This design was run with a modified .lib file in place of the original IHP SG13G2 PDK's. Gate delays, capacitances and power were changed (see the excerpt below), so these are not the results of the original IHP SG13G2. The PDK's .lef, .gds and wire RC files are unchanged.

File: src/rtl/tablet_pkg.sv
// -----------------------------------------------------------------------------
// tablet_pkg
// Shared definitions for the tablet-bottling drive side and its neighbours
// (setter / compare logic). The tablets-per-bottle limit lives here only.
//   CNT_W        : width of tablet and bottle counts / settings
//   MAX_TAB      : largest legal tablets-per-bottle setting
//   feed_state_t : sequencer states of tablet_feeder
// -----------------------------------------------------------------------------
package tablet_pkg;

    localparam int CNT_W   = 7;
    localparam int MAX_TAB = 50;

    typedef enum logic [2:0] {
        ST_IDLE,
        ST_WAIT_BOT,
        ST_DROP,
        ST_GAP,
        ST_ADVANCE,
        ST_DONE,
        ST_ERR
    } feed_state_t;

endpackage

File: src/rtl/strobe_timer.sv
// -----------------------------------------------------------------------------
// strobe_timer
// Loadable down-counter used to time strobe high and low phases. Loading N-1
// makes o_last rise after N cycles in the phase; once at zero the counter
// holds there, so a phase may be extended with o_last staying high.
// Ports:
//   clk        : system clock
//   reset_n    : asynchronous active-low reset
//   i_load     : load i_load_val (phase entry)
//   i_load_val : phase length minus one
//   o_last     : current cycle is the last (or a held-over) cycle of the phase
// -----------------------------------------------------------------------------
module strobe_timer #(
    parameter int W = 3
) (
    input  logic         clk,
    input  logic         reset_n,
    input  logic         i_load,
    input  logic [W-1:0] i_load_val,
    output logic         o_last
);

    logic [W-1:0] r_cnt;

    always_ff @(posedge clk or negedge reset_n) begin
        if (!reset_n) begin
            r_cnt <= '0;
        end else if (i_load) begin
            r_cnt <= i_load_val;
        end else if (r_cnt != '0) begin
            r_cnt <= r_cnt - 1'b1;
        end
    end

    assign o_last = (r_cnt == '0);

endmodule

File: src/rtl/tablet_feeder.sv
// -----------------------------------------------------------------------------
// tablet_feeder
// Drive side of the tablet-bottling pulse interface. Runs one bottle at a
// time: wait for a bottle, drop set_tab tablets, advance the conveyor, repeat
// until set_bot bottles are filled. All outputs are registered.
// Ports:
//   clk, reset_n      : clock, asynchronous active-low reset
//   start             : run enable level; rising edge starts, low aborts
//   pause             : freeze request, honoured in WAIT_BOT and after a gap
//   set_tab, set_bot  : tablets per bottle / bottles per run, sampled on start
//   bot_ready         : bottle-in-place sensor
//   drop, advance     : tablet strobe / conveyor advance strobe
//   tab_cnt, bot_cnt  : tablets in current bottle / bottles completed
//   busy, done, err   : run in progress / run complete / fault
// -----------------------------------------------------------------------------
module tablet_feeder
    import tablet_pkg::*;
#(
    parameter int PULSE_W = 2,
    parameter int GAP_W   = 4,
    parameter int ADV_W   = 8,
    parameter int MAX_TAB = tablet_pkg::MAX_TAB
) (
    input  logic             clk,
    input  logic             reset_n,
    input  logic             start,
    input  logic             pause,
    input  logic [CNT_W-1:0] set_tab,
    input  logic [CNT_W-1:0] set_bot,
    input  logic             bot_ready,
    output logic             drop,
    output logic             advance,
    output logic [CNT_W-1:0] tab_cnt,
    output logic [CNT_W-1:0] bot_cnt,
    output logic             busy,
    output logic             done,
    output logic             err
);

    localparam int MAX_W = (PULSE_W > GAP_W) ? ((PULSE_W > ADV_W) ? PULSE_W : ADV_W)
                                             : ((GAP_W > ADV_W) ? GAP_W : ADV_W);
    localparam int TMR_W = (MAX_W > 1) ? $clog2(MAX_W) : 1;

    feed_state_t      r_state;
    feed_state_t      w_state_next;
    logic             r_start_prev;
    logic [CNT_W-1:0] r_set_tab;
    logic [CNT_W-1:0] r_set_bot;
    logic [CNT_W-1:0] r_tab_cnt;
    logic [CNT_W-1:0] r_bot_cnt;
    logic             r_drop;
    logic             r_advance;
    logic             r_busy;
    logic             r_done;
    logic             r_err;

    logic             w_run_start;
    logic             w_tab_inc;
    logic             w_bottle_done;
    logic             w_bad_set;
    logic [CNT_W-1:0] w_bot_cnt_inc;
    logic             w_tmr_load;
    logic [TMR_W-1:0] w_tmr_val;
    logic             w_tmr_last;

    assign w_bad_set     = (set_tab == '0) || (set_tab > CNT_W'(MAX_TAB)) || (set_bot == '0);
    assign w_bot_cnt_inc = r_bot_cnt + 1'b1;

    // One timer serves every timed phase: it is reloaded on each state change.
    strobe_timer #(
        .W (TMR_W)
    ) u_timer (
        .clk        (clk),
        .reset_n    (reset_n),
        .i_load     (w_tmr_load),
        .i_load_val (w_tmr_val),
        .o_last     (w_tmr_last)
    );

    // Next-state logic. Abort beats a missing bottle, which beats pause.
    always_comb begin
        w_state_next  = r_state;
        w_run_start   = 1'b0;
        w_tab_inc     = 1'b0;
        w_bottle_done = 1'b0;
        if (r_state != ST_IDLE && !start) begin
            w_state_next = ST_IDLE;
        end else begin
            case (r_state)
                ST_IDLE: begin
                    if (start && !r_start_prev) begin
                        w_run_start  = 1'b1;
                        w_state_next = w_bad_set ? ST_ERR : ST_WAIT_BOT;
                    end
                end
                ST_WAIT_BOT: begin
                    if (bot_ready && !pause) begin
                        w_state_next = ST_DROP;
                    end
                end
                ST_DROP: begin
                    if (!bot_ready) begin
                        w_state_next = ST_ERR;
                    end else if (w_tmr_last) begin
                        w_tab_inc    = 1'b1;
                        w_state_next = ST_GAP;
                    end
                end
                ST_GAP: begin
                    // Timer saturates at zero, so a paused gap keeps w_tmr_last high.
                    if (!bot_ready) begin
                        w_state_next = ST_ERR;
                    end else if (w_tmr_last) begin
                        if (r_tab_cnt == r_set_tab) begin
                            w_state_next = ST_ADVANCE;
                        end else if (!pause) begin
                            w_state_next = ST_DROP;
                        end
                    end
                end
                ST_ADVANCE: begin
                    if (w_tmr_last) begin
                        w_bottle_done = 1'b1;
                        w_state_next  = (w_bot_cnt_inc == r_set_bot) ? ST_DONE : ST_WAIT_BOT;
                    end
                end
                ST_DONE: w_state_next = ST_DONE;
                ST_ERR:  w_state_next = ST_ERR;
                default: w_state_next = ST_IDLE;
            endcase
        end
    end

    // Timer reload value for the phase being entered.
    always_comb begin
        w_tmr_load = (w_state_next != r_state);
        w_tmr_val  = '0;
        case (w_state_next)
            ST_DROP:    w_tmr_val = TMR_W'(PULSE_W - 1);
            ST_GAP:     w_tmr_val = TMR_W'(GAP_W - 1);
            ST_ADVANCE: w_tmr_val = TMR_W'(ADV_W - 1);
            default:    w_tmr_val = '0;
        endcase
    end

    always_ff @(posedge clk or negedge reset_n) begin
        if (!reset_n) begin
            r_state <= ST_IDLE;
        end else begin
            r_state <= w_state_next;
        end
    end

    // r_start_prev resets high so a start level held through reset is not
    // mistaken for a rising edge once reset releases.
    always_ff @(posedge clk or negedge reset_n) begin
        if (!reset_n) begin
            r_start_prev <= 1'b1;
        end else begin
            r_start_prev <= start;
        end
    end

    always_ff @(posedge clk or negedge reset_n) begin
        if (!reset_n) begin
            r_set_tab <= '0;
            r_set_bot <= '0;
            r_tab_cnt <= '0;
            r_bot_cnt <= '0;
        end else if (w_run_start) begin
            r_set_tab <= set_tab;
            r_set_bot <= set_bot;
            r_tab_cnt <= '0;
            r_bot_cnt <= '0;
        end else if (w_tab_inc) begin
            r_tab_cnt <= r_tab_cnt + 1'b1;
        end else if (w_bottle_done) begin
            r_tab_cnt <= '0;
            r_bot_cnt <= w_bot_cnt_inc;
        end
    end

    // Outputs are decoded from the next state so they line up with r_state.
    always_ff @(posedge clk or negedge reset_n) begin
        if (!reset_n) begin
            r_drop    <= 1'b0;
            r_advance <= 1'b0;
            r_busy    <= 1'b0;
            r_done    <= 1'b0;
            r_err     <= 1'b0;
        end else begin
            r_drop    <= (w_state_next == ST_DROP);
            r_advance <= (w_state_next == ST_ADVANCE);
            r_busy    <= (w_state_next == ST_WAIT_BOT) || (w_state_next == ST_DROP) ||
                         (w_state_next == ST_GAP)      || (w_state_next == ST_ADVANCE);
            r_done    <= (w_state_next == ST_DONE);
            r_err     <= (w_state_next == ST_ERR);
        end
    end

    assign drop    = r_drop;
    assign advance = r_advance;
    assign tab_cnt = r_tab_cnt;
    assign bot_cnt = r_bot_cnt;
    assign busy    = r_busy;
    assign done    = r_done;
    assign err     = r_err;

endmodule

File: config.mk
export PLATFORM = ihp-sg13g2
export DESIGN_NAME = tablet_feeder
export DESIGN_NICKNAME = d
export VERILOG_FILES = /design/src/rtl/tablet_pkg.sv /design/src/rtl/strobe_timer.sv /design/src/rtl/tablet_feeder.sv
export SDC_FILE = /design/constraint.sdc
export NUM_CORES = 1
export LEC_CHECK = 0
export BUFFER_PORTS_ARGS = -buffer_cell sg13g2_buf_4
export CAP_MARGIN = 20
export CORE_MARGIN = 18
export CORE_UTILIZATION = 40
export CTS_CLUSTER_SIZE = 5
export DETAILED_ROUTE_END_ITERATION = 8
export GPL_TIMING_DRIVEN = 0
export LIB_FILES = /design/modified/sg13g2_stdcell_typ_1p20V_25C.lib
export PLACE_DENSITY = 0.72
export SYNTH_ARGS = -nofsm -noshare
export SYNTH_HDL_FRONTEND = slang
export SYNTH_HIERARCHICAL = 1
export SYNTH_SLANG_ARGS = --single-unit
File: constraint.sdc
create_clock -name clk -period 2.68 [get_ports clk]
set_input_delay 0.402 -clock clk [delete_from_list [all_inputs] [get_ports clk]]
set_output_delay 0.402 -clock clk [all_outputs]
set_load 0.03 [all_outputs]
File: ihp-sg13g2_excerpts/config.mk
# Some lines of ihp-sg13g2/config.mk
# A value set with ?= is a default, which the design's own settings replace.
export DONT_USE_CELLS += \
sg13g2_lgcp_1 \
sg13g2_sighold \
sg13g2_slgcp_1 \
sg13g2_dfrbp_2
export IO_PLACER_V ?= Metal2
export IO_PLACER_H ?= Metal3
export MIN_ROUTING_LAYER    ?= Metal2
export MAX_ROUTING_LAYER    ?= Metal5
File: ihp-sg13g2_excerpts/tech.lef
# Some lines of ihp-sg13g2/lef/sg13g2_tech.lef
LAYER Metal1
  TYPE ROUTING ;
  DIRECTION HORIZONTAL ;
  PITCH 0.42 ;
  WIDTH 0.16 ;
END Metal1
LAYER Metal2
  TYPE ROUTING ;
  DIRECTION VERTICAL ;
  PITCH 0.48 ;
  WIDTH 0.20 ;
END Metal2
LAYER Metal3
  TYPE ROUTING ;
  DIRECTION HORIZONTAL ;
  PITCH 0.42 ;
  WIDTH 0.20 ;
END Metal3
LAYER Metal4
  TYPE ROUTING ;
  DIRECTION VERTICAL ;
  PITCH 0.48 ;
  WIDTH 0.20 ;
END Metal4
LAYER Metal5
  TYPE ROUTING ;
  DIRECTION HORIZONTAL ;
  PITCH 0.42 ;
  WIDTH 0.20 ;
END Metal5
# Some lines of ihp-sg13g2/lef/sg13g2_stdcell.lef
SITE CoreSite
  CLASS CORE ;
  SIZE 0.48 BY 3.78 ;
END CoreSite
File: ihp-sg13g2_excerpts/setRC.tcl
# Some lines of ihp-sg13g2/setRC.tcl
# Resistance in kohm and capacitance in pF, per um of wire. Final timing uses extracted values instead.
set_layer_rc -layer Metal2 -resistance 2.53519E-03 -capacitance 1.69121E-04
set_layer_rc -layer Metal3 -resistance 1.54329E-03 -capacitance 1.82832E-04
set_layer_rc -layer Metal4 -resistance 6.31424E-04 -capacitance 1.66454E-04
set_layer_rc -layer Metal5 -resistance 6.84051E-04 -capacitance 8.57431E-05
set_wire_rc -signal -resistance 2.07259E-03 -capacitance 1.73072E-04
set_wire_rc -clock -resistance 2.48603E-03 -capacitance 1.44812E-04
File: ihp-sg13g2_excerpts/modified/cells.lib
/* Modified .lib (not the original IHP SG13G2 values) */
/* An excerpt, not the whole library; the values are the modified ones that the flow read. Cells:
   for some kinds of gate, the type with the most instances after synthesis (run 1). Some cells of
   the worst setup path after synthesis (run 1) are included. Some of that path's arcs have their
   delay table, with only the index points near the path's slews and loads. Of an arc's conditions,
   only those that set its delay on the path are kept. The other tables are samples, cut to their
   first index points. Everything else is left out. */
/* /design/modified/sg13g2_stdcell_typ_1p20V_25C.lib (modified) */
library (sg13g2_stdcell_typ_1p20V_25C) {
  delay_model : table_lookup;
  capacitive_load_unit (1,pf);
  leakage_power_unit : "1pW";
  time_unit : "1ns";
  voltage_unit : "1V";
  nom_voltage : 1.2;
  power_lut_template (POWER_7x7ds1) {
    variable_1 : input_transition_time;
    variable_2 : total_output_net_capacitance;
  }
  lu_table_template (TIMING_DELAY_7x7ds1) {
    variable_1 : input_net_transition;
    variable_2 : total_output_net_capacitance;
  }
  power_lut_template (passive_POWER_7x1ds1) {
    variable_1 : input_transition_time;
  }
  cell (sg13g2_a21oi_1) {
    area : 9.072;
    cell_leakage_power : 70.9757;
    pin (Y) {
      direction : "output";
      function : "!((A1*A2)+B1)";
    }
    pin (A1) {
      direction : "input";
      capacitance : 0.00265225;
      rise_capacitance : 0.00262761;
      fall_capacitance : 0.00267689;
    }
    pin (A2) {
      direction : "input";
      capacitance : 0.00268355;
      rise_capacitance : 0.00272432;
      fall_capacitance : 0.00264278;
    }
    pin (B1) {
      direction : "input";
      capacitance : 0.0025329;
      rise_capacitance : 0.00259494;
      fall_capacitance : 0.00247086;
    }
  }
  cell (sg13g2_a221oi_1) {
    area : 14.5152;
    pin (Y) {
      direction : "output";
      function : "!((A1*A2)+(B1*B2)+C1)";
      timing () {
        related_pin : "B2";
        timing_sense : negative_unate;
        timing_type : combinational;
        when : "(A1 * !A2 * B1 * !C1)";
        cell_fall (TIMING_DELAY_7x7ds1) {
          index_1 ("0.0186, 0.0966");
          index_2 ("0.001, 0.0234");
          values ( \
            "0.0693425, 0.200934", \
            "0.111209, 0.253147" \
          );
        }
      }
    }
    pin (A1) {
      direction : "input";
      capacitance : 0.00261056;
      rise_capacitance : 0.0025883;
      fall_capacitance : 0.00263283;
    }
    pin (A2) {
      direction : "input";
      capacitance : 0.00264217;
      rise_capacitance : 0.00268467;
      fall_capacitance : 0.00259969;
    }
    pin (B1) {
      direction : "input";
      capacitance : 0.00257359;
      rise_capacitance : 0.00256626;
      fall_capacitance : 0.00258091;
    }
    pin (B2) {
      direction : "input";
      capacitance : 0.00265812;
      rise_capacitance : 0.00271502;
      fall_capacitance : 0.00260123;
    }
    pin (C1) {
      direction : "input";
      capacitance : 0.00251319;
      rise_capacitance : 0.00258137;
      fall_capacitance : 0.00244502;
    }
  }
  cell (sg13g2_and2_1) {
    area : 9.072;
    cell_leakage_power : 178.893;
    pin (X) {
      direction : "output";
      function : "(A*B)";
      timing () {
        related_pin : "A";
        timing_sense : positive_unate;
        timing_type : combinational;
        cell_fall (TIMING_DELAY_7x7ds1) {
          index_1 ("0.0186, 0.0966, 0.174");
          index_2 ("0.001, 0.0234");
          values ( \
            "0.0580719, 0.115667", \
            "0.0926356, 0.151666", \
            "0.114179, 0.17486" \
          );
        }
      }
    }
    pin (A) {
      direction : "input";
      capacitance : 0.00226288;
      rise_capacitance : 0.00226449;
      fall_capacitance : 0.00226126;
    }
    pin (B) {
      direction : "input";
      capacitance : 0.00225715;
      rise_capacitance : 0.00230465;
      fall_capacitance : 0.00220964;
    }
  }
  cell (sg13g2_buf_8) {
    area : 23.5872;
    cell_leakage_power : 755.032;
    pin (X) {
      direction : "output";
      function : "A";
      timing () {
        related_pin : "A";
        timing_sense : positive_unate;
        timing_type : combinational;
        cell_fall (TIMING_DELAY_7x7ds1) {
          index_1 ("0.0186, 0.0966");
          index_2 ("0.001, 0.1872, 0.312");
          values ( \
            "0.0762794, 0.155587, 0.198805", \
            "0.12124, 0.202011, 0.245302" \
          );
        }
      }
    }
    pin (A) {
      direction : "input";
      capacitance : 0.00779486;
      rise_capacitance : 0.00792505;
      fall_capacitance : 0.00766468;
    }
  }
  cell (sg13g2_dfrbpq_1) {
    area : 48.9888;
    cell_leakage_power : 326.73;
    pin (Q) {
      direction : "output";
      function : "IQ";
      timing () {
        related_pin : "CLK";
        timing_sense : non_unate;
        timing_type : rising_edge;
        cell_rise (TIMING_DELAY_7x7ds1) {
          index_1 ("0.0186, 0.0966");
          index_2 ("0.039, 0.0648");
          values ( \
            "0.251628, 0.319905", \
            "0.287977, 0.355914" \
          );
        }
      }
    }
    pin (CLK) {
      direction : "input";
      capacitance : 0.00276968;
      rise_capacitance : 0.00296935;
      fall_capacitance : 0.00253673;
      internal_power () {
        rise_power (passive_POWER_7x1ds1) {
          index_1 ("0.0186, 0.0966");
          values ( \
            "0.0108259, 0.0104473" \
          );
        }
      }
    }
    pin (D) {
      direction : "input";
      capacitance : 0.00141962;
      rise_capacitance : 0.00140953;
      fall_capacitance : 0.00142972;
    }
    pin (RESET_B) {
      direction : "input";
      capacitance : 0.00508666;
      rise_capacitance : 0.00509659;
      fall_capacitance : 0.00507838;
    }
    ff (IQ,IQN) {
      clear : "RESET_B'";
      clocked_on : "CLK";
      next_state : "D";
    }
  }
  cell (sg13g2_inv_1) {
    area : 5.4432;
    cell_leakage_power : 40.322;
    pin (Y) {
      direction : "output";
      function : "!(A)";
      timing () {
        related_pin : "A";
        timing_sense : negative_unate;
        timing_type : combinational;
        cell_rise (TIMING_DELAY_7x7ds1) {
          index_1 ("0.0186, 0.0966");
          index_2 ("0.001, 0.0234, 0.039");
          values ( \
            "0.0197421, 0.081501, 0.123012", \
            "0.0382401, 0.122284, 0.165448" \
          );
        }
      }
    }
    pin (A) {
      direction : "input";
      capacitance : 0.00312552;
      rise_capacitance : 0.00318193;
      fall_capacitance : 0.00306912;
    }
  }
  cell (sg13g2_mux2_1) {
    area : 18.144;
    cell_leakage_power : 184.754;
    pin (X) {
      direction : "output";
      function : "(!S*A0)+(S*A1)";
      timing () {
        related_pin : "A0";
        timing_sense : positive_unate;
        timing_type : combinational;
        cell_rise (TIMING_DELAY_7x7ds1) {
          index_1 ("0.0186, 0.0966, 0.174");
          index_2 ("0.001, 0.0234");
          values ( \
            "0.0738744, 0.139909", \
            "0.107082, 0.173428", \
            "0.12968, 0.196861" \
          );
        }
      }
      internal_power () {
        related_pin : "S";
        rise_power (POWER_7x7ds1) {
          index_1 ("0.0186, 0.0966");
          index_2 ("0.001, 0.0234");
          values ( \
            "0.00753372, 0.00784962", \
            "0.00745791, 0.00775779" \
          );
        }
      }
    }
    pin (A0) {
      direction : "input";
      capacitance : 0.00316983;
      rise_capacitance : 0.00321823;
      fall_capacitance : 0.00312141;
    }
    pin (A1) {
      direction : "input";
      capacitance : 0.00328846;
      rise_capacitance : 0.00333667;
      fall_capacitance : 0.00324024;
    }
    pin (S) {
      direction : "input";
      capacitance : 0.00575735;
      rise_capacitance : 0.00581011;
      fall_capacitance : 0.00570459;
    }
  }
  cell (sg13g2_nand2_1) {
    area : 7.2576;
    cell_leakage_power : 69.0588;
    pin (Y) {
      direction : "output";
      function : "!(A*B)";
    }
    pin (A) {
      direction : "input";
      capacitance : 0.00219331;
      rise_capacitance : 0.00222501;
      fall_capacitance : 0.00216161;
    }
    pin (B) {
      direction : "input";
      capacitance : 0.00226337;
      rise_capacitance : 0.00235298;
      fall_capacitance : 0.00217375;
    }
  }
  cell (sg13g2_nand4_1) {
    area : 10.8864;
    pin (Y) {
      direction : "output";
      function : "!(A*B*C*D)";
      timing () {
        related_pin : "D";
        timing_sense : negative_unate;
        timing_type : combinational;
        cell_fall (TIMING_DELAY_7x7ds1) {
          index_1 ("0.0186, 0.0966, 0.174");
          index_2 ("0.001, 0.0234, 0.039");
          values ( \
            "0.066365, 0.208712, 0.306751", \
            "0.0870352, 0.231988, 0.330316", \
            "0.1012, 0.250749, 0.349507" \
          );
        }
      }
    }
    pin (A) {
      direction : "input";
      capacitance : 0.00218198;
      rise_capacitance : 0.00220588;
      fall_capacitance : 0.00215808;
    }
    pin (B) {
      direction : "input";
      capacitance : 0.00228786;
      rise_capacitance : 0.0023613;
      fall_capacitance : 0.0022144;
    }
    pin (C) {
      direction : "input";
      capacitance : 0.00230209;
      rise_capacitance : 0.0023852;
      fall_capacitance : 0.00221899;
    }
    pin (D) {
      direction : "input";
      capacitance : 0.0022795;
      rise_capacitance : 0.00237217;
      fall_capacitance : 0.00218684;
    }
  }
  cell (sg13g2_nor2_1) {
    area : 7.2576;
    cell_leakage_power : 96.1913;
    pin (Y) {
      direction : "output";
      function : "!(A+B)";
      timing () {
        related_pin : "A";
        timing_sense : negative_unate;
        timing_type : combinational;
        cell_rise (TIMING_DELAY_7x7ds1) {
          index_1 ("0.0186, 0.0966, 0.174");
          index_2 ("0.001, 0.0234");
          values ( \
            "0.0302025, 0.1245", \
            "0.0472396, 0.146909", \
            "0.056497, 0.166461" \
          );
        }
      }
    }
    pin (A) {
      direction : "input";
      capacitance : 0.00228051;
      rise_capacitance : 0.00225914;
      fall_capacitance : 0.00230189;
    }
    pin (B) {
      direction : "input";
      capacitance : 0.00218929;
      rise_capacitance : 0.00224458;
      fall_capacitance : 0.00213401;
    }
  }
  cell (sg13g2_o21ai_1) {
    area : 9.072;
    cell_leakage_power : 92.4472;
    pin (Y) {
      direction : "output";
      function : "!((A1+A2)*B1)";
      timing () {
        related_pin : "A1";
        timing_sense : negative_unate;
        timing_type : combinational;
        cell_rise (TIMING_DELAY_7x7ds1) {
          index_1 ("0.0966, 0.174");
          index_2 ("0.001, 0.0234, 0.039");
          values ( \
            "0.119185, 0.32004, 0.45459", \
            "0.142355, 0.354706, 0.489749" \
          );
        }
      }
      internal_power () {
        related_pin : "B1";
        rise_power (POWER_7x7ds1) {
          index_1 ("0.0186, 0.0966");
          index_2 ("0.001, 0.0234");
          values ( \
            "0.00144996, 0.00188966", \
            "0.00131865, 0.00168758" \
          );
        }
      }
    }
    pin (A1) {
      direction : "input";
      capacitance : 0.00360756;
      rise_capacitance : 0.00370667;
      fall_capacitance : 0.00350844;
    }
    pin (A2) {
      direction : "input";
      capacitance : 0.00357444;
      rise_capacitance : 0.00377447;
      fall_capacitance : 0.00337442;
    }
    pin (B1) {
      direction : "input";
      capacitance : 0.0034343;
      rise_capacitance : 0.00353059;
      fall_capacitance : 0.00333801;
    }
  }
  cell (sg13g2_or4_1) {
    area : 14.5152;
    cell_leakage_power : 106.734;
    pin (X) {
      direction : "output";
      function : "(A+B+C+D)";
      timing () {
        related_pin : "A";
        timing_sense : positive_unate;
        timing_type : combinational;
        cell_rise (TIMING_DELAY_7x7ds1) {
          index_1 ("0.0186, 0.0966, 0.174");
          index_2 ("0.001, 0.0234");
          values ( \
            "0.063497, 0.12896", \
            "0.103992, 0.169311", \
            "0.131975, 0.198455" \
          );
        }
      }
    }
    pin (A) {
      direction : "input";
      capacitance : 0.00230319;
      rise_capacitance : 0.00231491;
      fall_capacitance : 0.00229147;
    }
    pin (B) {
      direction : "input";
      capacitance : 0.00222246;
      rise_capacitance : 0.0022537;
      fall_capacitance : 0.00219123;
    }
    pin (C) {
      direction : "input";
      capacitance : 0.00219331;
      rise_capacitance : 0.00223868;
      fall_capacitance : 0.00214794;
    }
    pin (D) {
      direction : "input";
      capacitance : 0.00212024;
      rise_capacitance : 0.00221305;
      fall_capacitance : 0.00202743;
    }
  }
  cell (sg13g2_xnor2_1) {
    area : 14.5152;
    cell_leakage_power : 159.709;
    pin (Y) {
      direction : "output";
      function : "!(A^B)";
      timing () {
        related_pin : "A";
        timing_sense : positive_unate;
        timing_type : combinational;
        when : "B";
        cell_rise (TIMING_DELAY_7x7ds1) {
          index_1 ("0.174, 0.3294");
          index_2 ("0.001, 0.0234, 0.039");
          values ( \
            "0.138867, 0.216649, 0.265089", \
            "0.17287, 0.25311, 0.301575" \
          );
        }
      }
    }
    pin (A) {
      direction : "input";
      capacitance : 0.00522826;
      rise_capacitance : 0.00525913;
      fall_capacitance : 0.0051974;
    }
    pin (B) {
      direction : "input";
      capacitance : 0.00473213;
      rise_capacitance : 0.00475194;
      fall_capacitance : 0.00471232;
    }
  }
}
Results with the modified .lib:
# Word level (Yosys, flattened, before mapping)
# Cells that the tools add are included.
dict set report totals {
  inputBits 19
  out_inout_bits 19
  elab_cells 84
  reg_bits 40
}
dict set report classes {
  n_mux 31
  addsub 3
  magnitude_cmp 1
  eq_ne 16
  reduce_logical 21
}
# op count
set ops {}
lappend ops {{3-bit 2-to-1 mux} 14}
lappend ops {{7-bit 2-to-1 mux} 6}
lappend ops {{3-bit case mux with 7 select lines} 1}
lappend ops {{3-bit == test (second input constant)} 6}
lappend ops {{7-bit by 1-bit adder with 7-bit output (second input constant)} 2}
lappend ops {{7-bit == test} 2}
lappend ops {{7-bit zero test} 2}
lappend ops {{3-bit by 2-bit == test with 1-bit output (second input constant)} 4}
lappend ops {{1-bit 2-to-1 mux} 9}
lappend ops {{3-bit case mux with 3 select lines} 1}
lappend ops {{3-bit nonzero test} 3}
lappend ops {{7-bit by 6-bit > comparator with 1-bit output (second input constant)} 1}
lappend ops {{3-bit by 1-bit == test with 1-bit output (second input constant)} 2}
lappend ops {{3-bit zero test} 2}
lappend ops {{1-bit logical OR} 5}
lappend ops {{2-bit nonzero test} 2}
lappend ops {{1-bit logical AND} 3}
lappend ops {{1-bit zero test} 3}
lappend ops {{3-bit != test} 1}
lappend ops {{3-bit by 1-bit subtractor with 3-bit output (second input constant)} 1}
lappend ops {{2-bit != test (second input constant)} 1}
lappend ops {{2-bit AND reduction} 1}

# Depth between registers and ports, before layout
# Gate-level depths: netlist (run 1).
dict set report logic_depth {
  ltp_word 11
  mapped_depth 12
  mapped_depth_nobuf 10
}

# Cells and area by module
# The synthesis (run 1) kept the hierarchy.
# mod area_per_inst_um2 n_inst seq_area_each_um2 cells_each
set by_module_without_submodules {}
lappend by_module_without_submodules {tablet_feeder 3860.9 1 1812.6 225}
lappend by_module_without_submodules {strobe_timer 250.3 1 147.0 15}

# Worst setup path before layout (run 1)
# OpenSTA, ideal clock, no wires.
dict set report synth_path {
  path_type {reg2reg}
  from {register r_tab_cnt[1] (netlist: tab_cnt[1])}
  to {register u_timer.r_cnt[1]}
  required_time_ps 2550
  period_less_slack_ps 1654
  stages_incl_launch_ff 11
  slack_ps 1026
  t_arrival_ps 1524
  cell_sequence {dfrbpq_1 -> xnor2_1 -> nand4_1 -> o21ai_1 -> a221oi_1 -> and2_1 -> buf_8 -> o21ai_1 -> nand4_1 -> a21oi_1 -> a22oi_1}
}
# item line_no
set synth_rtl {}
lappend synth_rtl {{start, declared} tablet_feeder.sv:49} ;# logic [CNT_W-1:0] r_tab_cnt;
lappend synth_rtl {{start signal, assigned} tablet_feeder.sv:176} ;# r_tab_cnt <= r_tab_cnt + 1'b1;
lappend synth_rtl {{7-bit == test *} tablet_feeder.sv:114} ;# if (r_tab_cnt == r_set_tab) begin
lappend synth_rtl {{3-bit 2-to-1 mux *} tablet_feeder.sv:114}
lappend synth_rtl {{3-bit 2-to-1 mux *} tablet_feeder.sv:113} ;# end else if (w_tmr_last) begin
lappend synth_rtl {{3-bit 2-to-1 mux *} tablet_feeder.sv:111} ;# if (!bot_ready) begin
lappend synth_rtl {{3-bit case mux with 7 select lines *} tablet_feeder.sv:89} ;# case (r_state)
lappend synth_rtl {{3-bit 2-to-1 mux *} tablet_feeder.sv:86} ;# if (r_state != ST_IDLE && !start) begin
lappend synth_rtl {{3-bit != test *} tablet_feeder.sv:136} ;# w_tmr_load = (w_state_next != r_state);
lappend synth_rtl {{via w_tmr_load} tablet_feeder.sv:62} ;# logic w_tmr_load;
lappend synth_rtl {{3-bit 2-to-1 mux / 2-bit nonzero test (equally long branches)} -}
lappend synth_rtl {{end signal, assigned} strobe_timer.sv:29} ;# r_cnt <= i_load_val;
lappend synth_rtl {{end signal, assigned} strobe_timer.sv:31} ;# r_cnt <= r_cnt - 1'b1;
lappend synth_rtl {{end, declared} strobe_timer.sv:23} ;# logic [W-1:0] r_cnt;
# Mark *: on every way through the listed nets, which the timed path passes. The rest lies on a longest branch.
# A chain may end at the register's enable or synchronous reset.

# Worst setup path in the final report (run 1)
dict set report layout_path {
  from {register r_state[1]}
  to {register u_timer.r_cnt[1]}
}
# item line_no
set layout_rtl {}
lappend layout_rtl {{start, declared} tablet_feeder.sv:44} ;# feed_state_t r_state;
lappend layout_rtl {{start signal, assigned} tablet_feeder.sv:150} ;# r_state <= w_state_next;
lappend layout_rtl {{3-bit 2-to-1 mux} tablet_feeder.sv:116} ;# end else if (!pause) begin
lappend layout_rtl {{3-bit 2-to-1 mux} tablet_feeder.sv:114}
lappend layout_rtl {{3-bit 2-to-1 mux} tablet_feeder.sv:113}
lappend layout_rtl {{3-bit 2-to-1 mux} tablet_feeder.sv:111}
lappend layout_rtl {{3-bit case mux with 7 select lines} tablet_feeder.sv:89}
lappend layout_rtl {{3-bit 2-to-1 mux} tablet_feeder.sv:86}
lappend layout_rtl {{3-bit != test *} tablet_feeder.sv:136}
lappend layout_rtl {{via w_tmr_load} tablet_feeder.sv:62}
lappend layout_rtl {{3-bit 2-to-1 mux / 2-bit nonzero test (equally long branches)} -}
# Marked as above.

# Use of the excerpt's cells after synthesis (run 1)
# cell_type count total_area_um2
set synth_cell_usage {}
lappend synth_cell_usage {dfrbpq_1 40 1959.6}
lappend synth_cell_usage {o21ai_1 23 208.7}
lappend synth_cell_usage {nor2_1 20 145.2}
lappend synth_cell_usage {mux2_1 17 308.4}
lappend synth_cell_usage {nand2_1 17 123.4}
lappend synth_cell_usage {nand4_1 13 141.5}
lappend synth_cell_usage {xnor2_1 11 159.7}
lappend synth_cell_usage {inv_1 9 49.0}
lappend synth_cell_usage {a21oi_1 8 72.6}
lappend synth_cell_usage {and2_1 5 45.4}
lappend synth_cell_usage {buf_8 3 70.8}
lappend synth_cell_usage {a221oi_1 3 43.5}
lappend synth_cell_usage {or4_1 3 43.5}
lappend synth_cell_usage {{other types (21)} 68 740.1}
lappend synth_cell_usage {total 240 4111.3}

# Worst setup path after synthesis (run 1), arc by arc
# OpenSTA, ideal clock, no wires.
dict set report synth_launch {
  path_type {reg2reg}
  launch_clk_at_ns 0.0000
}
# cell_type pins edges input_transition_ns output_load_pF cell_delay_ns t_out_ns
set synth_arcs {}
lappend synth_arcs {dfrbpq_1 {CLK -> Q} {rise -> rise} 0.0000 0.0499 0.2720 0.2720}
lappend synth_arcs {xnor2_1 {A -> Y} {rise -> rise} 0.1990 0.0024 0.1492 0.4211}
lappend synth_arcs {nand4_1 {C -> Y} {rise -> fall} 0.0771 0.0092 0.1320 0.5531}
lappend synth_arcs {o21ai_1 {A1 -> Y} {fall -> rise} 0.1134 0.0027 0.1398 0.6929}
lappend synth_arcs {a221oi_1 {B2 -> Y} {rise -> fall} 0.0949 0.0043 0.1312 0.8241}
lappend synth_arcs {and2_1 {A -> X} {fall -> fall} 0.1065 0.0077 0.1130 0.9371}
lappend synth_arcs {buf_8 {A -> X} {fall -> fall} 0.0376 0.0233 0.0968 1.0339}
lappend synth_arcs {o21ai_1 {A2 -> Y} {fall -> rise} 0.0302 0.0024 0.0907 1.1247}
lappend synth_arcs {nand4_1 {D -> Y} {rise -> fall} 0.0777 0.0155 0.1754 1.3001}
lappend synth_arcs {a21oi_1 {B1 -> Y} {fall -> rise} 0.1643 0.0027 0.1361 1.4362}
lappend synth_arcs {a22oi_1 {B2 -> Y} {rise -> fall} 0.1032 0.0014 0.0879 1.5241}
dict set report synth_capture {
  t_arrival_ns 1.5241
  required_time_ns 2.5499
  slack_ns 1.0258
}

Results with the modified .lib:
==> results.md, run 1 <==
* Cell Pwr Density at ~390 mW/mm²
* Minimum clock period at approximately 2200 ps
* Core footprint at around 0.0099 mm²
* CP startpoint kind: flop
* Detail Placement HPWL at around 6.0 mm
* Post-Synthesis Cell Area at 0.004111 mm²
* Slew @ Worst Pin at just under 400 ps
* CP max stage delay at around 240 ps
* Top cell type's share of synthesized area at a little under half
* Final net count at between 300 and 400
* TritonCTS Buffers at 9
* Vias in the first global route at around 2,000
* GRT Residual Overflow at 0
* Critical path data arrival time at between 2000 and 2500 ps
* Tcrit/Tclk final at between 80% and 90%
* CP max stage cell: buf_1
* WL per Instance at approximately 25 µm
* Die area at 0.01887 mm²
* CTS clk-pin slew, worst paths at roughly 60 ps
* Post-synthesis compound-gate area fraction at between 10% and 20%
* Chip width at 137.4 µm
* Antenna violations before repair at 0
* Simple-gate share of the synthesized area at between 20% and 30%
* Pins over their fanout limit at 0
* Seq cells post-synth at 40
* Worst-skew pair later-pin latency at roughly 280 ps
* Xor and xnor area share after synthesis at under 10%
* CTS tree: done
* Layout area overhead at 19.06%
* CTS Root Cell: buf_4
* Non-filler cells, final at roughly 300
* Seq/Total Area, Yosys at 47.66%
* Input/output buffers at 37
* First-pass GRT wire length at about 12 mm
* Synth Area per Inst at 17.13 µm²
* Total negative slack at 0 ps
* Rel. slew slack at a little over four fifths
* Tap Cells at 0
* DP Cell Count at about 290
* Fraction of layout cells with a size suffix above 1 at approximately a fifth
* GR Util All Layers at under 10%
* Vias at around 1,900
* # setup viols final at 0
* Antenna Cells at 0
* Lkg Pwr at between 0.4 and 0.5 µW
* CTS Buffer Depth at 2
* CP max FO at 8
* Hold_buf cts at 0
* Synth unique cells at 34
* IO Pins at 38
* Max IR drop VDD at between 2000 and 2500 µV
* Critical path, cell by cell: buf_8, buf_1, nor3_2, and3_2, buf_8, buf_1, nand4_1, nand3_1, buf_4, o21ai_1, xnor2_1, nand4_1, a21oi_1, a22oi_1
* Sink Count at 40
* Critical path class: reg -> reg
* Initial DRC count at around 110
* Drt drc at 0
* Initial core utilization at about two fifths
* CP required at roughly 2800 ps
* Cells after Synth at 240
* Syn Nets at roughly 260
* Skew final at between 10 and 15 ps
* Hold Crit Class: in -> reg
* Critical path buffers and inverters at 5
* Vias per cell at 6.275
* F_max at 0.4510 GHz
* Largest cells by area after synthesis: dfrbpq_1 48%, mux2_1 7.5%, o21ai_1 5.1%
* Max cap viols at 0
* Area leader, netlist: dfrbpq_1
* Largest family of logic cells by synthesized area: simple AND/OR/NAND/NOR gates
* Die Span Y at between 100 and 150 µm
* RSZ-0062 raised after global routing: false
* Worst Setup SP: r_state[1]
* CP top delay family: buffers and inverters
* Fin. Hold Viols at 0
* Post-cts resize count at 0
* Post-CTS Setup Bufs at 0
* DRT Pass-1 Iters at 4
* Hold path start: start
* Status: finished, final reports clean
* FP Rows at 26
* Routed Antenna Nets at 0
* Total Wirelength at between 7 and 8 mm
* Critical R2R Launch: r_state[1]
* Final number of max-transition violations at 0
* Mux cell area share after synthesis at under 10%
* Placer congestion estimate at about 0.50
* H-Tree Depth at 3
* Largest net degree at the start of global routing at 9
* CP endpoint kind: flop
* Area taken by flip-flops and latches at slightly below 0.002 mm²
* Footprint of the multi-input gates at about 0.0020 mm²
* Final-layout fill cell count at 570
* Yosys warns at 4
cell usage in the layout (no fill, tap or decap), drive strengths merged:
master | netlist | layout
a21o | 6 | 6
a21oi | 10 | 10
a221oi | 3 | 3
a22oi | 4 | 4
and2 | 5 | 5
and3 | 3 | 3
buf | 8 | 70
dfrbpq | 40 | 40
inv | 9 | 9
mux2 | 17 | 17
nand2 | 17 | 17
nand2b | 13 | 13
nand3 | 9 | 9
nand3b | 1 | 1
nand4 | 13 | 13
nor2 | 21 | 21
nor2b | 5 | 5
nor3 | 6 | 6
nor4 | 5 | 5
o21ai | 23 | 23
or2 | 3 | 3
or3 | 1 | 1
or4 | 3 | 3
xnor2 | 11 | 11
xor2 | 4 | 4
power by group:
group          switching (µW)  total (µW)  internal (µW)
Combinational             338         608            271
Sequential               80.7        1110           1030
Clock                     129         208           78.5
cell usage after synthesis, drive strengths merged:
library cell / instances
nand4: 13
nand3b: 1
xnor2: 11
and2: 5
and3: 3
inv: 9
a21oi: 10
or2: 3
or4: 3
nor2b: 5
nor4: 5
a21o: 6
mux2: 17
nand3: 9
xor2: 4
a221oi: 3
dfrbpq: 40
nor2: 21
nand2: 17
a22oi: 4
nor3: 6
buf: 8
or3: 1
o21ai: 23
nand2b: 13
area by class of cell:
cell class | instances | area share, %
Clock buffer | 9 | 2.669
Inverter | 9 | 1.001
Sequential cell | 40 | 40.03
Timing Repair Buffer | 53 | 13.34
Buffer | 8 | 2.557
Multi-Input combinational cell | 183 | 40.40
worst reg2reg max path: stages (launching register included):
cell and delay [ps]:
dfrbpq_1 180, buf_8 90, buf_1 140, nor3_2 120, and3_2 190, buf_8 100
buf_1 240, nand4_1 130, nand3_1 60, buf_4 140, o21ai_1 130, xnor2_1 100
nand4_1 210, a21oi_1 160, a22oi_1 110
state kept, by name (all words and copies together), names as in the netlist:
register,count
tab_cnt,7
u_timer/r_cnt,3
r_set_tab,7
err,1
advance,1
busy,1
r_start_prev,1
drop,1
r_set_bot,7
bot_cnt,7
done,1
r_state,3
routing by layer:
layer	vias up	wire length (µm)	GRT usage, %	share of wire [%]
Metal1	1011	-	-	-
Metal2	850	4299	15.88	56
Metal3	32	3173	8.376	42
Metal4	2	142	0	1.9
Metal5	-	13	0	0.17
logic make-up after synthesis:
group | count (synthesis)
AOI/OAI and AO/OA | 46
muxes | 17
xor gates and xnor gates | 15
buffers and inverters | 17
and+or+nand+nor | 105
DFF | 40
path summary, 6_finish.rpt:
path	cells past startpoint	slack, ps	endpoint
worst max-delay path	14	460	u_timer/r_cnt[1]
worst min register to register	1	320	r_set_tab[6]
worst min-delay path	2	310	r_start_prev
worst max register to register	14	460	u_timer/r_cnt[1]
max in group asynchronous	3	1800	r_set_bot[6]
min in group asynchronous	2	510	r_set_bot[4]
metrics by stage:
stage / worst slack, ps / area, µm² / hold slack, ps / total power (µW) / utilization (%)
after floorplan: 1026 / 4111 / 282.8 / 1546 / -
after global placement: 711.1 / 4648 / 297.9 / 1696 / 46.92
after detailed placement: 526.5 / 4765 / 301.0 / 1729 / 48.10
after CTS: 480.9 / 4895 / 301.2 / 1939 / 49.41
after global routing: 237.6 / 4895 / 283.9 / 2052 / 49.41
final: 462.8 / 4895 / 314.1 / 1930 / 49.41
Power figures use the tool's default switching activity.
==> run 2: changes to the inputs <==
==> constraint.sdc (replaced) <==
create_clock -name clk -period 2.11 [get_ports clk]
set_input_delay 0.3165 -clock clk [delete_from_list [all_inputs] [get_ports clk]]
set_output_delay 0.3165 -clock clk [all_outputs]
set_load 0.03 [all_outputs]
Results with the modified .lib:
==> run 2 against run 1 <==
  * Clock skew increased by 1.0 ps
  * Critical path depth increased by 1
  * Register-to-register slack worse by 400 ps
  * Clock power up 27%
  * Maximum frequency rose by 8.5%
  * Cell count increased by 1.3%
  * Sequential power grew 28%
  * Count of clock-buffer cells in the layout did not move
  * Worst setup slack worse by 400 ps
  * Global-route usage is the same
  * Routed wire length is 1.2% higher
  * First-iteration DRC count grew 15%
==> results.md, run 2 (synthesis gave the netlist of run 1 again) <==
* Status: finished, final reports clean (unchanged)
* CTS Root Cell: buf_4 (unchanged)
* Fin. Hold Viols at 0 (unchanged)
* Layout area overhead at 20.70% (was 19.06%)
* CTS clk-pin slew, worst paths at 60 ps (about the same)
* DP Worst Slack at -43.51 ps (was 526.5 ps)
* Hold_buf cts at 0 (unchanged)
* Rel. slew slack at 84.52% (was 84.17%)
* Max IR drop VDD at 3107 µV (was 2432 µV)
* Metal4 WL post-DR at 145 µm (was 142 µm)
* CTS Buffer Depth at 2 (unchanged)
* GRT Residual Overflow at 0 (unchanged)
* DRT Pass-1 Iters at 4 (unchanged)
* Hold Crit Class: in -> reg (unchanged)
* Cell Pwr Density at 502.6 mW/mm² (was 394.3 mW/mm²)
* Largest net degree at the start of global routing at 9 (unchanged)
* TritonCTS Buffers at 9 (unchanged)
* CP startpoint kind: flop (unchanged)
* CP required at 2270 ps (was 2830 ps)
* Antenna violations before repair at 0 (unchanged)
* Routed Antenna Nets at 0 (unchanged)
* IO Pins at 38 (unchanged)
* Placer congestion estimate at 0.4987 (unchanged)
* P_int at 1784 µW (was 1382 µW)
* Fin util at 50.09% (was 49.41%)
* Final net count at 327 (was 323)
* Power Total at 2494 µW (was 1930 µW)
* CTS tree: done (unchanged)
* CP endpoint kind: flop (unchanged)
* Non-filler cells, final at 306 (was 302)
* Pins over their fanout limit at 0 (unchanged)
* CP max FO at 8 (unchanged)
* Input/output buffers at 37 (unchanged)
* Tcrit/Tclk final at 96.86% (was 82.73%)
* Critical path, cell by cell: buf_8, buf_2, nor3_2, and3_2, buf_8, buf_8, nand4_1, nand3_1, buf_4, o21ai_1, xnor2_1, nand4_1, buf_4, nor3_1, a21o_1 (was buf_8, buf_1, nor3_2, and3_2, buf_8, buf_1, nand4_1, nand3_1, buf_4, o21ai_1, xnor2_1, nand4_1, a21oi_1, a22oi_1)
* Setup slack after layout at 66.24 ps (was 462.8 ps)
* Worst r2r path cells at 15 (was 14)
* Total Wirelength at 7.720 mm (was 7.629 mm)
* F_max at 0.4893 GHz (was 0.4510 GHz)
* Minimum clock period at 2044 ps (was 2217 ps)
* FP Rows at 26 (unchanged)
* Cell count along the critical path at 15 (was 14)
* GR Util All Layers at 5.823% (unchanged)
* Tap Cells at 0 (unchanged)
* DP Cell Count at 293 (unchanged)
* Sink Count at 40 (unchanged)
* Most common library cell in the layout ignoring fill and taps: buf_4 (unchanged)
* Design Area, Final at 0.004962 mm² (was 0.004895 mm²)
* Worst-skew pair later-pin latency at 280 ps (about the same)
* Initial DRC count at 125 (was 109)
* Detail Placement HPWL at 6.034 mm (unchanged)
* Max cap viols at 0 (unchanged)
* Wl on Metal2 at 4.315 mm (was 4.299 mm)
* Chip width at 137.4 µm (unchanged)
* Skew final at 11.84 ps (was 10.85 ps)
* CP top delay family: buffers and inverters (unchanged)
* CP max stage cell: and3_2 (was buf_1)
* Critical path buffers and inverters at 6 (was 5)
* Placed cell areas at 0.004765 mm² (unchanged)
* Comb pwr share at 32.5% (was 31.5%)
* Critical R2R Launch: r_state[1] (unchanged)
* Sequential power share at 56.9% (was 57.7%)
* Core footprint at 0.009907 mm² (unchanged)
* # setup viols final at 0 (unchanged)
* Most numerous cell on the critical path: buf_8
* Critical path data arrival time at 2210 ps (was 2370 ps)
* Hold path start: start (unchanged)
* WL per Instance at 25.23 µm (was 25.26 µm)
* Sw frac at 28.45% (was 28.36%)
* Vias per cell at 6.216 (was 6.275)
* Hold depth at 2 (unchanged)
* Fraction of layout cells with a size suffix above 1 at 22.55% (was 20.53%)
* Die area at 0.01887 mm² (unchanged)
* Commonest cells after routing, fill and taps aside: 49 x buf_4, 40 x dfrbpq_1, 23 x o21ai_1, 20 x nor2_1 (was 48 x buf_4, 40 x dfrbpq_1, 23 x o21ai_1, 20 x nor2_1)
* Critical path class: reg -> reg (unchanged)
* Drt drc at 0 (unchanged)
* CP max stage delay at 190 ps (was 240 ps)
* WL Metal3 at 3.259 mm (was 3.173 mm)
* Final number of max-transition violations at 0 (unchanged)
* Die Span Y at 137.4 µm (unchanged)
* Reg-to-reg endpoint: u_timer/r_cnt[0] (was u_timer/r_cnt[1])
* Vias in the first global route at 1,963 (unchanged)
* Hold Path End: r_start_prev (unchanged)
* Clock share of power at 10.6% (was 10.8%)
* Switching power at 709.6 µW (was 547.4 µW)
* H-Tree Depth at 3 (unchanged)
* Antenna Cells at 0 (unchanged)
* Slew @ Worst Pin at 388.1 ps (was 396.9 ps)
* Initial core utilization at 41.50% (unchanged)
* Reg2reg setup slack at 70 ps (was 460 ps)
* Vias at 1,902 (was 1,895)
* First-pass GRT wire length at 12.50 mm (unchanged)
* Lkg Pwr at 0.4066 µW (was 0.4119 µW)
[run 2: power by group through the flow]
stage	clock [µW]	sequential [µW]	combinational (µW)
after floorplan	0	1450	512
after detailed placement	0	1430	764
after global routing	303	1440	911
after CTS	275	1420	772
final	264	1420	812
after global placement	0	1430	726
[run 2: worst max-delay path by stage]
stage	from	to	slack (ps)
floorplan	tab_cnt[1]	u_timer/r_cnt[1]	460
CTS	r_state[1]	u_timer/r_cnt[1]	6
finish	r_state[1]	u_timer/r_cnt[0]	70
global placement	set_tab[2]	u_timer/r_cnt[1]	230
global route	r_state[1]	u_timer/r_cnt[0]	-70
detailed placement	r_state[1]	u_timer/r_cnt[1]	-40
[run 2: layout make-up]
class | instances | area (µm²)
plain buffers | 8 | 125.2
clock buffers | 9 | 130.6
fillers | 572 | 4944
inverters | 9 | 48.99
multi-input cells | 183 | 1985
flip-flops and latches | 40 | 1960
repair buffers | 57 | 713.1
[run 2: timing repair]
action / 4_1_cts / 5_1_grt
resized for setup: 1 / 7
endpoints found under the hold margin: 0 / 0
endpoints found under the setup margin: 3 / 3
setup buffers: 0 / 4
pin swaps: 0 / 2
gates cloned: 0 / 0
[run 2: metal layers]
metal / up-vias / track usage [%] / share of wire [%]
Metal5: - / 0 / 0
Metal4: 0 / 0 / 1.9
Metal3: 20 / 8.376 / 42
Metal2: 859 / 15.88 / 56
Metal1: 1023 / - / -
[run 2: through the flow]
stage	TNS, ps	hold WS, ps
2_1_floorplan	0	282.8
3_3_place_gp	0	297.9
3_5_place_dp	-43.51	301.0
4_1_cts	0	215.7
5_1_grt	-78.14	198.9
6_report	0	225.9
[run 2: worst register-to-register path: stages (launching register included)]
cell	delay [ps]
dfrbpq_1	180
buf_8	90
buf_2	120
nor3_2	110
and3_2	190
buf_8	100
buf_8	100
nand4_1	90
nand3_1	50
buf_4	130
o21ai_1	120
xnor2_1	110
nand4_1	160
buf_4	150
nor3_1	90
a21o_1	120
==> run 3: changes to the inputs <==
--- a/config.mk
+++ b/config.mk
@@ -9,9 +9,11 @@
 export CAP_MARGIN = 20
 export CORE_MARGIN = 18
 export CORE_UTILIZATION = 40
+export CTS_BUF_LIST = sg13g2_buf_16
 export CTS_CLUSTER_SIZE = 5
 export DETAILED_ROUTE_END_ITERATION = 8
 export GPL_TIMING_DRIVEN = 0
+export HOLD_SLACK_MARGIN = 0.02
 export LIB_FILES = /design/modified/sg13g2_stdcell_typ_1p20V_25C.lib
 export PLACE_DENSITY = 0.72
 export SYNTH_ARGS = -nofsm -noshare
Results with the modified .lib:
==> run 3 against run 2 <==
  * Flip-flop and latch count stayed put
  * Total power rose by 15%
  * Core utilization rose by 2.7 points
  * Final area rose by 5.4%
  * Clock skew is 7.5 ps lower
  * First-iteration DRC count up 6.4%
  * Largest power group unchanged
==> results.md, run 3 (synthesis gave the netlist of run 1 again) <==
* First-pass GRT wire length at 12.59 mm (was 12.50 mm)
* Vias in the first global route at 1,964 (was 1,963)
* Comb pwr share at 28.4% (was 32.5%)
* DRT Pass-1 Iters at 4 (unchanged)
* Cell Pwr Density at 547.9 mW/mm² (was 502.6 mW/mm²)
* Fraction of layout cells with a size suffix above 1 at 22.62% (was 22.55%)
* Sequential power share at 49.7% (was 56.9%)
* Fin util at 52.82% (was 50.09%)
* CTS Buffer Depth at 2 (unchanged)
* Die area at 0.01887 mm² (unchanged)
* Rel. slew slack at 83.14% (was 84.52%)
* Hold Crit Class: reg -> reg (was in -> reg)
* Slew @ Worst Pin at 422.8 ps (was 388.1 ps)
* Routed Antenna Nets at 0 (unchanged)
* Pins over their fanout limit at 0 (unchanged)
* Hold_ws at 310.2 ps (was 225.9 ps)
* Status: finished, final reports clean (unchanged)
* P_int at 2085 µW (was 1784 µW)
* Sw frac at 27.27% (was 28.45%)
* Detail Placement HPWL at 6.034 mm (unchanged)
* Input/output buffers at 37 (unchanged)
* Total negative slack at 0 ps (unchanged)
* Vias per cell at 6.334 (was 6.216)
* WL per Instance at 25.74 µm (was 25.23 µm)
* Placed cell areas at 0.004765 mm² (unchanged)
* CTS tree: done (unchanged)
* Vias at 1,932 (was 1,902)
* Commonest cells after routing, fill and taps aside: 40 x buf_4, 40 x dfrbpq_1, 23 x o21ai_1, 20 x nor2_1 (was 49 x buf_4, 40 x dfrbpq_1, 23 x o21ai_1, 20 x nor2_1)
* Critical path data arrival time at 2100 ps (was 2210 ps)
* Max IR drop VDD at 4813 µV (was 3107 µV)
* Switching power at 781.7 µW (was 709.6 µW)
* GRT Residual Overflow at 0 (unchanged)
* IO Pins at 38 (unchanged)
* CP max FO at 8 (unchanged)
* Tcrit/Tclk final at 95.66% (was 96.86%)
* Tap Cells at 0 (unchanged)
* CTS Root Cell: buf_16 (was buf_4)
* Worst-skew pair later-pin latency at 190 ps (was 280 ps)
* CP startpoint kind: flop (unchanged)
* Clock share of power at 21.9% (was 10.6%)
* Antenna violations before repair at 0 (unchanged)
* Most numerous cell on the critical path: buf_8 (unchanged)
* Antenna Cells at 0 (unchanged)
* Skew final at 4.328 ps (was 11.84 ps)
* CP required at 2190 ps (was 2270 ps)
* TritonCTS Buffers at 9 (unchanged)
* Design Area, Final at 0.005233 mm² (was 0.004962 mm²)
* H-Tree Depth at 3 (unchanged)
* Die Span Y at 137.4 µm (unchanged)
* Largest net degree at the start of global routing at 9 (unchanged)
* Critical path class: reg -> reg (unchanged)
* Initial core utilization at 41.50% (unchanged)
* Initial DRC count at 133 (was 125)
* Sink Count at 40 (unchanged)
* Lkg Pwr at 0.3955 µW (was 0.4066 µW)
* Final number of max-transition violations at 0 (unchanged)
* Core footprint at 0.009907 mm² (unchanged)
* Critical path, cell by cell: buf_8, buf_2, nor3_2, and3_2, buf_8, buf_8, nand4_1, nand3_1, buf_4, o21ai_1, xnor2_1, nand4_1, buf_4, nor3_1, a21o_1 (unchanged)
* Total Wirelength at 7.852 mm (was 7.720 mm)
* FP Rows at 26 (unchanged)
* CP max stage delay at 190 ps (about the same)
* CTS clk-pin slew, worst paths at 30 ps (was 60 ps)
* # setup viols final at 0 (unchanged)
* Final net count at 326 (was 327)
* CP max stage cell: and3_2 (unchanged)
* Chip width at 137.4 µm (unchanged)
* Max cap viols at 0 (unchanged)
* Minimum clock period at 2018 ps (was 2044 ps)
* GR Util All Layers at 5.780% (was 5.823%)
* F_max at 0.4954 GHz (was 0.4893 GHz)
* Drt drc at 0 (unchanged)
* Placer congestion estimate at 0.4987 (unchanged)
* CP endpoint kind: flop (unchanged)
* Fin. Hold Viols at 0 (unchanged)
* Layout area overhead at 27.27% (was 20.70%)
[run 3: path summary, 6_finish.rpt]
kind	start	end	slack (ps)	cells after the start
max	r_state[1]	u_timer/r_cnt[0]	90	15
min	r_set_tab[3]	r_set_tab[3]	310	1
max reg2reg	r_state[1]	u_timer/r_cnt[0]	90	15
min reg2reg	r_set_tab[3]	r_set_tab[3]	310	1
max in group asynchronous	reset_n	r_set_bot[6]	1210	3
min in group asynchronous	reset_n	r_set_bot[4]	520	2
[run 3: routing by layer]
layer   vias up  wire length, µm  GRT usage (%)
Metal1     1020                -              -
Metal2      874             4366          15.44
Metal3       38             3275          8.560
Metal4        0              210              0
Metal5        -                0              0
[run 3: cell type report]
class | count | area (µm²)
fillers | 548 | 4674
flip-flops and latches | 40 | 1960
plain buffers | 8 | 125.2
multi-input cells | 183 | 1985
repair buffers | 56 | 705.8
inverters | 9 | 48.99
clock buffers | 9 | 408.2
[run 3: metrics by stage]
| stage | total power [µW] | std cells | worst slack, ps |
|---|---|---|---|
| finish | 2867 | 305 | 91.62 |
| global route | 3027 | 305 | -53.67 |
| CTS | 2835 | 302 | 29.05 |
| detailed placement | 2196 | 293 | -43.51 |
| global placement | 2154 | 277 | 226.6 |
| floorplan | 1963 | 240 | 455.8 |
[run 3: critical path, delay by kind of cell (launching register included)]
kind            cells  cell delay (ps)
simple gates        6              670
buf+inv             6              700
compound gates      2              240
flops               1              170
xor+xnor            1              110
[run 3: what timing repair did]
item	4_1_cts	5_1_grt
setup buffers	0	3
gates resized for setup	1	7
hold buffers	0	0
pin swaps	0	1
setup endpoints to repair	2	3
[run 3: power groups by stage]
stage	Clock, µW	Sequential [µW]	Combinational, µW
2_1_floorplan	0	1450	512
3_3_place_gp	0	1430	726
3_5_place_dp	0	1430	764
4_1_cts	638	1420	774
5_1_grt	667	1450	914
6_report	628	1430	813
